`src/rtl/rst_seq_ctrl_pkg.sv`:
```
// Shared types for the reset sequencer: FSM state encoding and index sizing helper.
package rst_seq_ctrl_pkg;

  typedef enum logic [1:0] {
    HOLD      = 2'd0,
    RELEASE   = 2'd1,
    RUN       = 2'd2,
    SW_ASSERT = 2'd3
  } state_t;

  // Domain index width; a single domain still needs a 1-bit index.
  function automatic int idx_width(input int n);
    return (n > 1) ? $clog2(n) : 1;
  endfunction

endpackage

```
`src/rtl/rst_seq_ctrl_if.sv`:
```
// Software-reset handshake and sequenced reset outputs of the reset sequencer.
interface rst_seq_ctrl_if #(
  parameter int NUM_DOM = 3
);
  logic               sw_rst_req;
  logic               sw_rst_ack;
  logic [NUM_DOM-1:0] dom_rst_n;
  logic               seq_busy;
  logic               sys_ready;

  // master: software/requester side; slave: the sequencer
  modport master (
    output sw_rst_req,
    input  sw_rst_ack, dom_rst_n, seq_busy, sys_ready
  );
  modport slave (
    input  sw_rst_req,
    output sw_rst_ack, dom_rst_n, seq_busy, sys_ready
  );
endinterface

```
`src/rtl/rst_seq_ctrl.sv`:
```
// Reset sequencer: holds all domain resets, then releases them one by one in index
// order with a fixed gap; a software request re-asserts everything and reruns it.
module rst_seq_ctrl
  import rst_seq_ctrl_pkg::*;
#(
  parameter int NUM_DOM  = 3,
  parameter int HOLD_CYC = 4,
  parameter int REL_DLY  = 8,
  parameter int CNT_W    = 4
) (
  input  logic           clk,
  input  logic           rst_n,
  rst_seq_ctrl_if.slave  bus
);

  localparam int IDX_W = idx_width(NUM_DOM);

  state_t             state_reg, state_next;
  logic [CNT_W-1:0]   cnt_reg, cnt_next;
  logic [IDX_W-1:0]   idx_reg, idx_next;
  logic [NUM_DOM-1:0] dom_reg, dom_next;
  logic               busy_reg, busy_next;
  logic               ready_reg, ready_next;
  logic               ack_reg, ack_next;

  logic               hold_done;
  logic               rel_done;
  logic               last_dom;
  logic [NUM_DOM-1:0] rel_hit;

  assign hold_done = (cnt_reg == CNT_W'(HOLD_CYC - 1));
  assign rel_done  = (cnt_reg == CNT_W'(REL_DLY - 1));
  assign last_dom  = (idx_reg == IDX_W'(NUM_DOM - 1));

  // One-hot of the domain that releases on this edge, if any.
  generate
    for (genvar gi = 0; gi < NUM_DOM; gi++) begin : g_hit
      assign rel_hit[gi] = rel_done && (idx_reg == IDX_W'(gi));
    end
  endgenerate

  always_ff @(posedge clk or negedge rst_n) begin
    if (!rst_n) begin
      state_reg <= HOLD;
      cnt_reg   <= '0;
      idx_reg   <= '0;
      dom_reg   <= '0;
      busy_reg  <= 1'b1;
      ready_reg <= 1'b0;
      ack_reg   <= 1'b0;
    end else begin
      state_reg <= state_next;
      cnt_reg   <= cnt_next;
      idx_reg   <= idx_next;
      dom_reg   <= dom_next;
      busy_reg  <= busy_next;
      ready_reg <= ready_next;
      ack_reg   <= ack_next;
    end
  end

  always_comb begin
    state_next = state_reg;
    case (state_reg)
      HOLD:      if (hold_done) state_next = RELEASE;
      RELEASE:   if (rel_done && last_dom) state_next = RUN;
      RUN:       if (bus.sw_rst_req) state_next = SW_ASSERT;
      SW_ASSERT: state_next = HOLD;
      default:   state_next = HOLD;
    endcase
  end

  always_comb begin
    cnt_next   = cnt_reg;
    idx_next   = idx_reg;
    dom_next   = dom_reg;
    busy_next  = 1'b1;
    ready_next = 1'b0;
    ack_next   = 1'b0;
    case (state_reg)
      HOLD: begin
        dom_next = '0;
        cnt_next = hold_done ? '0 : cnt_reg + 1'b1;
      end
      RELEASE: begin
        cnt_next = rel_done ? '0 : cnt_reg + 1'b1;
        dom_next = dom_reg | rel_hit;
        if (rel_done) begin
          idx_next = last_dom ? '0 : idx_reg + 1'b1;
          if (last_dom) begin
            busy_next  = 1'b0;
            ready_next = 1'b1;
          end
        end
      end
      RUN: begin
        busy_next  = 1'b0;
        ready_next = 1'b1;
        if (bus.sw_rst_req) begin
          dom_next   = '0;
          busy_next  = 1'b1;
          ready_next = 1'b0;
          ack_next   = 1'b1;
        end
      end
      SW_ASSERT: begin
        cnt_next = '0;
        idx_next = '0;
        dom_next = '0;
      end
      default: begin
        cnt_next = '0;
        idx_next = '0;
        dom_next = '0;
      end
    endcase
  end

  assign bus.sw_rst_ack = ack_reg;
  assign bus.dom_rst_n  = dom_reg;
  assign bus.seq_busy   = busy_reg;
  assign bus.sys_ready  = ready_reg;

endmodule
```
`src/flat_wrapper.sv`:
```
// flat-port wrapper written by rule: the top's interface ports become plain ports
module rst_seq_ctrl_flat import rst_seq_ctrl_pkg::*;
#(
  parameter int NUM_DOM  = 3,
  parameter int HOLD_CYC = 4,
  parameter int REL_DLY  = 8,
  parameter int CNT_W    = 4
)
  (clk, rst_n, bus_sw_rst_req, bus_sw_rst_ack, bus_dom_rst_n, bus_seq_busy, bus_sys_ready);
  rst_seq_ctrl_if #(.NUM_DOM(NUM_DOM)) bus_i ();
  input  logic clk;
  input  logic rst_n;
  input wire logic [$bits(bus_i.sw_rst_req)-1:0] bus_sw_rst_req;
  output wire logic [$bits(bus_i.sw_rst_ack)-1:0] bus_sw_rst_ack;
  output wire logic [$bits(bus_i.dom_rst_n)-1:0] bus_dom_rst_n;
  output wire logic [$bits(bus_i.seq_busy)-1:0] bus_seq_busy;
  output wire logic [$bits(bus_i.sys_ready)-1:0] bus_sys_ready;
  assign bus_i.sw_rst_req = bus_sw_rst_req;
  assign bus_sw_rst_ack = bus_i.sw_rst_ack;
  assign bus_dom_rst_n = bus_i.dom_rst_n;
  assign bus_seq_busy = bus_i.seq_busy;
  assign bus_sys_ready = bus_i.sys_ready;
  rst_seq_ctrl #(.NUM_DOM(NUM_DOM), .HOLD_CYC(HOLD_CYC), .REL_DLY(REL_DLY), .CNT_W(CNT_W)) u_core (.clk(clk), .rst_n(rst_n), .bus(bus_i));
endmodule
```
`config.mk`:
```
export PLATFORM = asap7
export DESIGN_NAME = rst_seq_ctrl_flat
export DESIGN_NICKNAME = d
export VERILOG_FILES = /design/src/rtl/rst_seq_ctrl_pkg.sv /design/src/rtl/rst_seq_ctrl_if.sv /design/src/rtl/rst_seq_ctrl.sv /design/src/flat_wrapper.sv
export SDC_FILE = /design/constraint.sdc
export NUM_CORES = 1
export LEC_CHECK = 0
export BUFFER_PORTS_ARGS = -buffer_cell BUFx2_ASAP7_75t_R
export CORE_AREA = 1 1 6.2 6.4
export CORNER = BC
export DETAILED_ROUTE_END_ITERATION = 10
export DIE_AREA = 0 0 7.2 7.4
export SYNTH_ARGS = -nofsm -noshare
export SYNTH_HDL_FRONTEND = slang
export SYNTH_SLANG_ARGS = --single-unit
```
`constraint.sdc`:
```
# times in ps, capacitances in fF
create_clock -name clk -period 200 [get_ports clk]
set_clock_uncertainty 15 [all_clocks]
set_input_delay 10 -clock clk [delete_from_list [all_inputs] [get_ports clk]]
set_output_delay 10 -clock clk [all_outputs]
set_load 3 [all_outputs]
```
==> results of run 1 <==
==> worst paths after layout <==
kind	startpoint	endpoint	slack [ps]	cells after the start
min in group asynchronous	rst_n	u_core.cnt_reg[0]	11	5
hold / removal	bus_sw_rst_req	u_core.bus.sys_ready	8	5
setup reg to reg	u_core.state_reg[0]	u_core.bus.sys_ready	20	4
setup / recovery	u_core.state_reg[0]	u_core.bus.sys_ready	20	4
max in group asynchronous	rst_n	u_core.bus.seq_busy	132	5
hold reg to reg	u_core.idx_reg[1]	u_core.idx_reg[1]	25	1
==> stage by stage <==
| stage | total power [mW] | instances |
|---|---|---|
| after floorplan | 0.320 | 81 |
| after global placement | 0.345 | 128 |
| after detailed placement | 0.346 | 128 |
| after CTS | 0.425 | 139 |
| after global routing | 0.438 | 139 |
| final | 0.423 | 139 |
==> cells by family after synthesis <==
group | count (synthesis) | synth area share, %
compound gates | 10 | 11.0
xor+xnor | 1 | 1.57
buf+inv | 14 | 7.99
flops | 14 | 51.9
other cells | 1 | 0.428
simple gates | 28 | 27.1
==> report_power, final <==
group / internal, mW / total, mW / leakage, nW / switching [mW]
sequential: 0.131 / 0.167 / 1.53 / 0.0353
combinational: 0.0866 / 0.179 / 4.34 / 0.0920
clock: 0.0426 / 0.0775 / 0.283 / 0.0349
total: 0.260 / 0.423 / 6.16 / 0.162
==> layout make-up <==
type,instances,area [um^2]
Clock buffer,4,0.394
Fill cell,159,13.0
Inverter,12,0.525
Multi-Input combinational cell,39,4.05
Sequential cell,14,5.31
Tap cell,38,1.11
Tie cell,14,0.612
Timing Repair Buffer,18,1.36
==> metal layers <==
| layer | GRT usage, % | up-vias |
|---|---|---|
| M7 | 0 | - |
| M1 | - | 275 |
| M2 | 8.45 | 388 |
| M5 | 1.51 | 0 |
| M4 | 1.68 | 4 |
| M6 | 0 | 0 |
| M3 | 8.31 | 25 |
==> cell usage after synthesis <==
master / instances
OR3x2: 2
XNOR2x2: 1
OR4x1: 2
OAI22x1: 2
OAI21x1: 3
INVx1: 12
AND2x2: 1
NAND2x1: 6
AND3x1: 3
AOI21x1: 1
AO21x1: 3
OR3x1: 5
BUFx6f: 2
NAND2x2: 2
AND2x4: 1
AND4x1: 2
OA21x2: 1
OR4x2: 1
AND5x1: 1
DFFASRHQNx1: 14
NOR2x1: 2
TIEHIx1: 1
==> worst min-delay path, delay by kind of cell <==
family / cells / cell delay, ps
buf+inv: 3 / 34
simple gates: 2 / 24
==> timing repair <==
item | in CTS | in global routing
setup buffers | 0 | 0
setup endpoints to repair | 0 | 0
hold endpoints to repair | 18 | 0
hold buffers | 7 | 0
==> metrics.md, run 1 <==
| Metric | Value |
|---|---|
| Top Family by Delay on Critical Path | simple AND/OR/NAND/NOR gates |
| DR WL M3 | just under 80 um |
| Seq cells post-synth | 14 |
| Overall Global Routing Usage | under 10% |
| Die height | approximately 7.4 um |
| Top cell type by total area after synthesis | DFFASRHQNx1 |
| Core area | approximately 26 um^2 |
| CP Data Arrival Time | between 150 and 200 ps |
| Skew-Pair Late Insertion Delay | between 30 and 40 ps |
| First-pass GRT wire length | about 270 um |
| Number of diodes | 0 |
| Worst slack, placed | 23.3 ps |
| Crit share post-route | 90.0% |
| TritonRoute pass-1 iters | 2 |
| DRT iter0 DRCs | 37 |
| Top layer in use | M5 |
| Seq/Total Area, Yosys | 51.9% |
| Detailed Place HPWL | 128 um |
| Synthesized cell area | about 10 um^2 |
| Setup violations, final | 0 |
| Worst-Margin Slew | ~46 ps |
| # DRC | 0 |
| Yosys top cell area share | 51.9% |
| WHS | approximately 8.3 ps |
| GRT overflow | 0 |
| IO buf count | 8 |
| CTS resizes | 0 |
| Routed WL | around 160 um |
| Kind of critical path | reg2reg |
| Crit. End Element | flop |
| Synthesis-to-layout area growth | 30.7% |
| Wl on M2 | 60 um |
| Peak supply drop | 0.00954 V |
| Max cap viols | 0 |
| Syn avg cell area | 0.150 um^2 |
| Post-Route Setup TNS | 0 ps |
| Final worst slack | roughly 20 ps |
| Critical path buffers and inverters | 1 |
| Row count | 19 |
| Max reg flops | 4 |
| CTS tree | built |
| Crit path launch type | flop |
| Post-DP Area | ~12 um^2 |
| Num CTS Buffers | 3 |
| Crit-path max cell delay | ~59 ps |
| Rel. slew slack | between 80% and 90% |
| Crit Path Max Fanout | 7 |
| Worst Path Required | 203 ps |
| Fin util | about half |
| I/O Pins | 9 |
| Minimum clock period | ~180 ps |
| Cells along the critical path | INVx1 -> NAND2x1 -> OR4x2 -> NAND2x1 |
| Unrepaired setup endpoints after global routing | false |
| Clk buf depth | 2 |
| Htree depth | 1 |
| Vias in the first global route | between 600 and 700 |
| Commonest non-fill, non-tap cell in the layout | BUFx2 |
| Clock sink count | 14 |
| Hold Crit Class | in2reg |
| Largest net degree at the start of global routing | 15 |
| Crit path top cell by count | NAND2x1 |
| Most frequent cells in the layout | BUFx2, DFFASRHQNx1, TIEHIx1 |
| Cell count after synthesis | 68 |
| Run status | finished, final reports clean |
| Via density | 4.98 |
| Final Max Slew Viols | 0 |
| Synth area leaders | DFFASRHQNx1, INVx1, NAND2x1 |
| Critical-path top delay cell | DFFASRHQNx1 |
| M4 WL | ~15 um |
| Synth unique cells | 22 |
| Initial Utilization | 38.8% |
| Die area | between 50 and 60 um^2 |
| Via count | 692 |
| Die width | 7.20 um |
| Synth warn | 1 |
| PD cells | about 32000 nW/um^2 |
| Clk slew on worst S/H paths | around 19 ps |
| Final Hold Vio Count | 0 |
| Layout net count | 105 |
| WL per Instance | around 1.1 um |
| Layout cell share with drive strength beyond 1 | a little under a third |
| Antenna viol nets, final | 0 |
| Fmax | 5550 MHz |
| Final Wtd Congestion | between 0.4 and 0.5 |
| Fin area | approximately 13 um^2 |
| Leak | between 6 and 7 nW |
| CTS root buffer | BUFx2 |
Note: power is estimated with default switching activity, not from simulation.
==> run 2: changes to the inputs <==
--- a/config.mk
+++ b/config.mk
@@ -10,6 +10,8 @@
 export CORNER = BC
 export DETAILED_ROUTE_END_ITERATION = 10
 export DIE_AREA = 0 0 7.2 7.4
+export SETUP_SLACK_MARGIN = 20.0
+export SLEW_MARGIN = 40
 export SYNTH_ARGS = -nofsm -noshare
 export SYNTH_HDL_FRONTEND = slang
 export SYNTH_SLANG_ARGS = --single-unit
==> metrics.md, run 2 (same netlist as run 1, synthesis figures left out) <==
| Metric | Value |
|---|---|
| Run status | finished, final reports clean |
| Final Wtd Congestion | approximately 0.46 |
| PD cells | ~32000 nW/um^2 |
| Reg2Reg Depth | 4 |
| Via count | around 680 |
| Worst slack, placed | about 23 ps |
| Antenna viol nets, final | 0 |
| Crit. End Element | flop |
| I/O Pins | 9 |
| Die height | ~7.4 um |
| Row count | 19 |
| Kind of critical path | reg2reg |
| Peak supply drop | around 0.0096 V |
| Post-DP Area | 12.5 um^2 |
| CP Data Arrival Time | 180 ps |
| Fin util | slightly above 50% |
| Post-Route Setup TNS | 0 ps |
| Minimum clock period | 176 ps |
| Crit Path Max Fanout | 6 |
| CTS root buffer | BUFx2 |
| Core area | between 20 and 30 um^2 |
| Worst Setup SP | u_core.cnt_reg[2] |
| Crit path launch type | flop |
| CTS tree | built |
| Reg2Reg Launch Point | u_core.cnt_reg[2] |
| Most frequent cells in the layout | BUFx2, DFFASRHQNx1, TIEHIx1 |
| Worst-Margin Slew | between 40 and 50 ps |
| Detailed Place HPWL | 128 um |
| Die area | between 50 and 60 um^2 |
| Final Hold Vio Count | 0 |
| Final worst slack | between 20 and 25 ps |
| IO buf count | 8 |
| Post-Layout Cell Count | 140 |
| WL per Instance | around 1.1 um |
| Vias in the first global route | 649 |
| Routed WL | ~160 um |
| Layout cell share with drive strength beyond 1 | between 30 and 40% |
| Fill cells | 160 |
| First-pass GRT wire length | between 200 and 300 um |
| Setup violations, final | 0 |
| Skew-Pair Late Insertion Delay | about 31 ps |
| Rel. slew slack | 84.9% |
| Die width | around 7.2 um |
| DRT iter0 DRCs | 32 |
| Unrepaired setup endpoints after global routing | false |
| Placed Cells | 128 |
| Leak | roughly 6.2 nW |
| Largest net degree at the start of global routing | 15 |
| Number of diodes | 0 |
| Worst flop-to-flop path endpoint | u_core.bus.dom_rst_n[1] |
| # DRC | 0 |
| GRT overflow | 0 |
| Clock sink count | 14 |
| Fmax | roughly 5700 MHz |
| Max cap viols | 0 |
| Fin area | 13.5 um^2 |
| Htree depth | 1 |
| Layout net count | roughly 110 |
| Initial Utilization | 38.8% |
| R2r setup slk | 24 ps |
| Crit share post-route | between 80% and 90% |
| Worst Path Required | 203 ps |
| Via density | between 4 and 5 |
| Final Max Slew Viols | 0 |
| Hold Crit Class | in2reg |
| TritonRoute pass-1 iters | 3 |
| Overall Global Routing Usage | between 4 and 5% |
| Clk buf depth | 2 |
| Commonest non-fill, non-tap cell in the layout | BUFx2 |
| Synthesis-to-layout area growth | 31.7% |
| Max reg flops | 4 |
| Num CTS Buffers | 3 |
| Clk slew on worst S/H paths | approximately 19 ps |
| Setup crit end | u_core.bus.dom_rst_n[1] |
-- run 2: stage by stage --
stage               hold WS [ps]  power [mW]
CTS                         9.03       0.431
global route                10.2       0.445
finish                      8.57       0.429
detailed placement         0.281       0.346
global placement          -0.154       0.345
floorplan                  -30.8       0.320
-- run 2: routing by layer --
metal | share of wire, % | wire [um] | vias up | GRT usage (%)
M1 | - | - | 277 | -
M7 | 0 | 0 | - | 0
M6 | 0 | 0 | 0 | 0
M2 | 37 | 59 | 374 | 8.60
M5 | 2.5 | 4 | 0 | 1.51
M4 | 8.2 | 13 | 4 | 1.68
M3 | 51 | 80 | 24 | 8.56
-- run 2: worst min path at each step --
| stage | from | end | slack [ps] | cells past startpoint |
|---|---|---|---|---|
| floorplan | rst_n | u_core.bus.seq_busy | -31 | 0 |
| finish | bus_sw_rst_req | u_core.bus.sys_ready | 9 | 5 |
| global placement | rst_n | u_core.cnt_reg[0] | -0.2 | 1 |
| detailed placement | rst_n | u_core.cnt_reg[0] | 0.3 | 1 |
| global route | bus_sw_rst_req | u_core.bus.sys_ready | 10 | 5 |
| CTS | bus_sw_rst_req | u_core.bus.sys_ready | 9 | 5 |
-- run 2: timing repair --
action | in CTS | in global routing
pin swaps | 0 | 0
hold endpoints to repair | 18 | 0
endpoints found under the setup margin | 1 | 1
hold buffers | 7 | 0
gates resized for setup | 0 | 1
setup buffers | 1 | 0
-- run 2: where the power goes --
part | internal, mW | switching [mW] | leakage (nW)
sequential | 0.131 | 0.0331 | 1.53
clock | 0.0426 | 0.0347 | 0.283
combinational | 0.0913 | 0.0962 | 4.42
total | 0.265 | 0.164 | 6.24
-- run 2: area by class of cell --
class	instances	area, um^2	share of cell area [%]
Timing Repair Buffer	19	1.44	10.7
Sequential cell	14	5.31	39.4
Multi-Input combinational cell	39	4.05	30.1
Tap cell	38	1.11	8.23
Clock buffer	4	0.394	2.93
Inverter	12	0.539	4.01
Tie cell	14	0.612	4.55
-- run 2: critical path, stage by stage (launching register included) --
cell and delay [ps]:
DFFASRHQNx1 57, OR3x1 27, OR3x1 24, OR3x2 30, NAND2x2 10
==> run 3: changes to the inputs <==
--- a/config.mk
+++ b/config.mk
@@ -5,11 +5,12 @@
 export SDC_FILE = /design/constraint.sdc
 export NUM_CORES = 1
 export LEC_CHECK = 0
+export ABC_AREA = 1
 export BUFFER_PORTS_ARGS = -buffer_cell BUFx2_ASAP7_75t_R
-export CORE_AREA = 1 1 6.2 6.4
+export CORE_AREA = 1 1 8.1 5.5
 export CORNER = BC
 export DETAILED_ROUTE_END_ITERATION = 10
-export DIE_AREA = 0 0 7.2 7.4
+export DIE_AREA = 0 0 9.1 6.5
 export SETUP_SLACK_MARGIN = 20.0
 export SLEW_MARGIN = 40
 export SYNTH_ARGS = -nofsm -noshare
==> metrics.md, run 3 <==
| Metric | Value |
|---|---|
| Unrepaired setup endpoints after global routing | false |
| WL per Instance | approximately 1.1 um |
| Seq/Total Area, Yosys | between 40% and 50% |
| Yosys top cell area share | between 40% and 50% |
| Minimum clock period | 170 ps |
| Hold Crit Class | in2reg |
| Htree depth | 1 |
| Via count | 703 |
| Area of the multi-input gates | about 5.3 um^2 |
| Vias in the first global route | around 630 |
| Layout cell share with drive strength beyond 1 | 33.9% |
| Worst flop-to-flop path endpoint | u_core.cnt_reg[2] |
| Top layer in use | M5 |
| Fin util | between 40% and 50% |
| Reg2Reg Depth | 4 |
| I/O Pins | 9 |
| Post-synth top cells | DFFASRHQNx1, INVx1, AOI21x1, NAND2x1, OAI21x1 |
| Synth async-reset ratio | between 90% and 100% |
| Register area | 5.31 um^2 |
| Final Hold Vio Count | 0 |
| Number of diodes | 0 |
| Overall Global Routing Usage | under 10% |
| Most frequent cells in the layout | BUFx2, DFFASRHQNx1, TIEHIx1 |
| Cell count after synthesis | 80 |
| Most used DFF post-synth | DFFASRHQNx1 |
| Top-count cell post-synth | DFFASRHQNx1 |
| Synth area leaders | DFFASRHQNx1, AOI21x1, OAI21x1 |
| Die height | 6.50 um |
| First-pass GRT wire length | about 280 um |
| CP Data Arrival Time | between 150 and 200 ps |
| Num CTS Buffers | 3 |
| Routed WL | around 160 um |
| Largest net degree at the start of global routing | 15 |
| Synth warn | 1 |
| R2r setup slk | about 30 ps |
| Die area | a little under 60 um^2 |
| Run status | finished, final reports clean |
| Clock sink count | 14 |
| DR WL M3 | 69 um |
| CTS root buffer | BUFx2 |
| Top cell type by total area after synthesis | DFFASRHQNx1 |
| Wl on M2 | between 60 and 70 um |
| DRT iter0 DRCs | 17 |
| Worst Path Required | approximately 200 ps |
| Skew-Pair Late Insertion Delay | between 30 and 40 ps |
| Max reg flops | 4 |
| Setup crit end | u_core.cnt_reg[2] |
| Initial Utilization | 38.2% |
| Fin area | ~15 um^2 |
| Max cap viols | 0 |
| Synthesis-to-layout area growth | 25.5% |
| PD cells | about 38000 nW/um^2 |
| Layout net count | roughly 120 |
| Rel. slew slack | roughly 76% |
| Crit Path Max Fanout | 8 |
| Leak | between 6 and 7 nW |
| Setup violations, final | 0 |
| Worst-Margin Slew | between 70 and 80 ps |
| IO buf count | 8 |
| Reg2Reg Launch Point | u_core.state_reg[1] |
| Die width | 9.10 um |
| Detailed Place HPWL | between 100 and 150 um |
| M4 WL | roughly 14 um |
| Syn avg cell area | roughly 0.15 um^2 |
| Synth unique cells | 22 |
| Core area | 30.6 um^2 |
| Antenna viol nets, final | 0 |
| Post-Route Setup TNS | 0 ps |
| Commonest non-fill, non-tap cell in the layout | BUFx2 |
| Fill cells | 167 |
| HP Start | bus_sw_rst_req |
| Via density | 4.88 |
| Synthesized cell area | 11.7 um^2 |
| # DRC | 0 |
| Seq cells post-synth | 14 |
| Clk slew on worst S/H paths | around 19 ps |
| CTS tree | built |
| Fmax | between 5000 and 6000 MHz |
| Post-CTS setup buffer count | 0 |
| Peak supply drop | roughly 0.0067 V |
| Kind of critical path | reg2reg |
| Post-DP Area | between 10 and 15 um^2 |
| GRT overflow | 0 |
| Final Wtd Congestion | around 0.47 |
| Row count | 16 |
| Crit share post-route | around 85% |
| Crit. End Element | flop |
| Crit path launch type | flop |
| Final Max Slew Viols | 0 |
| TritonRoute pass-1 iters | 2 |
| Worst Setup SP | u_core.state_reg[1] |
| Clk buf depth | 2 |
==> run 3: cell count changes after synthesis, sizes merged, moves of 3 or more <==
cell / change
OAI21: +4
INV: +4
OR4: -3
NOR2: +4
AOI21: +8
NAND2: +3
OR3: -5
==> run 3: critical path, stage by stage (launching register included) <==
cell and delay [ps]:
DFFASRHQNx1 74, NOR2x1 28, INVx1 18, AOI21x1 10, AOI21x1 11
==> run 3: area by class of cell <==
cell class                      count  area share (%)
Sequential cell                    14            36.3
Tap cell                           32            6.37
Tie cell                           14            4.18
Timing Repair Buffer               16            8.17
Multi-Input combinational cell     48            36.5
Inverter                           16            5.88
Clock buffer                        4            2.69
==> run 3: cells by family after synthesis <==
| kind of cell | share of synthesized area, % |
|---|---|
| buffers and inverters | 8.38 |
| flip-flops | 45.5 |
| AND/OR/NAND/NOR | 23.0 |
| XOR/XNOR | 2.75 |
| other | 0.375 |
| AO/OA/AOI/OAI | 20.0 |
==> run 3: how the worst min path moves through the flow <==
stage	to	slack (ps)	cells after the start
3_3_place_gp	u_core.bus.dom_rst_n[0]	0.1	1
6_report	u_core.bus.sw_rst_ack	1	4
3_5_place_dp	u_core.bus.dom_rst_n[0]	0.03	1
2_1_floorplan	u_core.bus.seq_busy	-31	0
4_1_cts	u_core.bus.sw_rst_ack	0.2	4
5_1_grt	u_core.bus.sw_rst_ack	0.3	4
==> run 3: power breakdown <==
part | total (mW) | switching, mW | internal (mW)
Combinational | 0.308 | 0.182 | 0.126
Clock | 0.0769 | 0.0343 | 0.0426
Sequential | 0.170 | 0.0417 | 0.128
Total | 0.555 | 0.258 | 0.296
==> run 3: timing repair <==
action | CTS | global route
endpoints found under the setup margin | 0 | 0
hold endpoints to repair | 22 | 0
gates resized for setup | 0 | 0
hold buffers | 6 | 0
==> run 3: metal layers <==
metal / track usage [%] / vias up
M1: - / 295
M5: 1.49 / 0
M3: 6.64 / 24
M2: 8.98 / 374
M7: 0 / -
M6: 0 / 0
M4: 2.45 / 10
==> run 3: stage by stage <==
stage / std cells / hold WS (ps) / power [mW] / setup WS (ps)
floorplan: 93 / -30.8 / 0.445 / 35.4
global placement: 134 / 0.117 / 0.479 / 33.3
detailed placement: 134 / 0.0285 / 0.482 / 31.8
CTS: 144 / 0.195 / 0.561 / 28.9
global route: 144 / 0.285 / 0.577 / 25.8
finish: 144 / 1.16 / 0.555 / 30.1
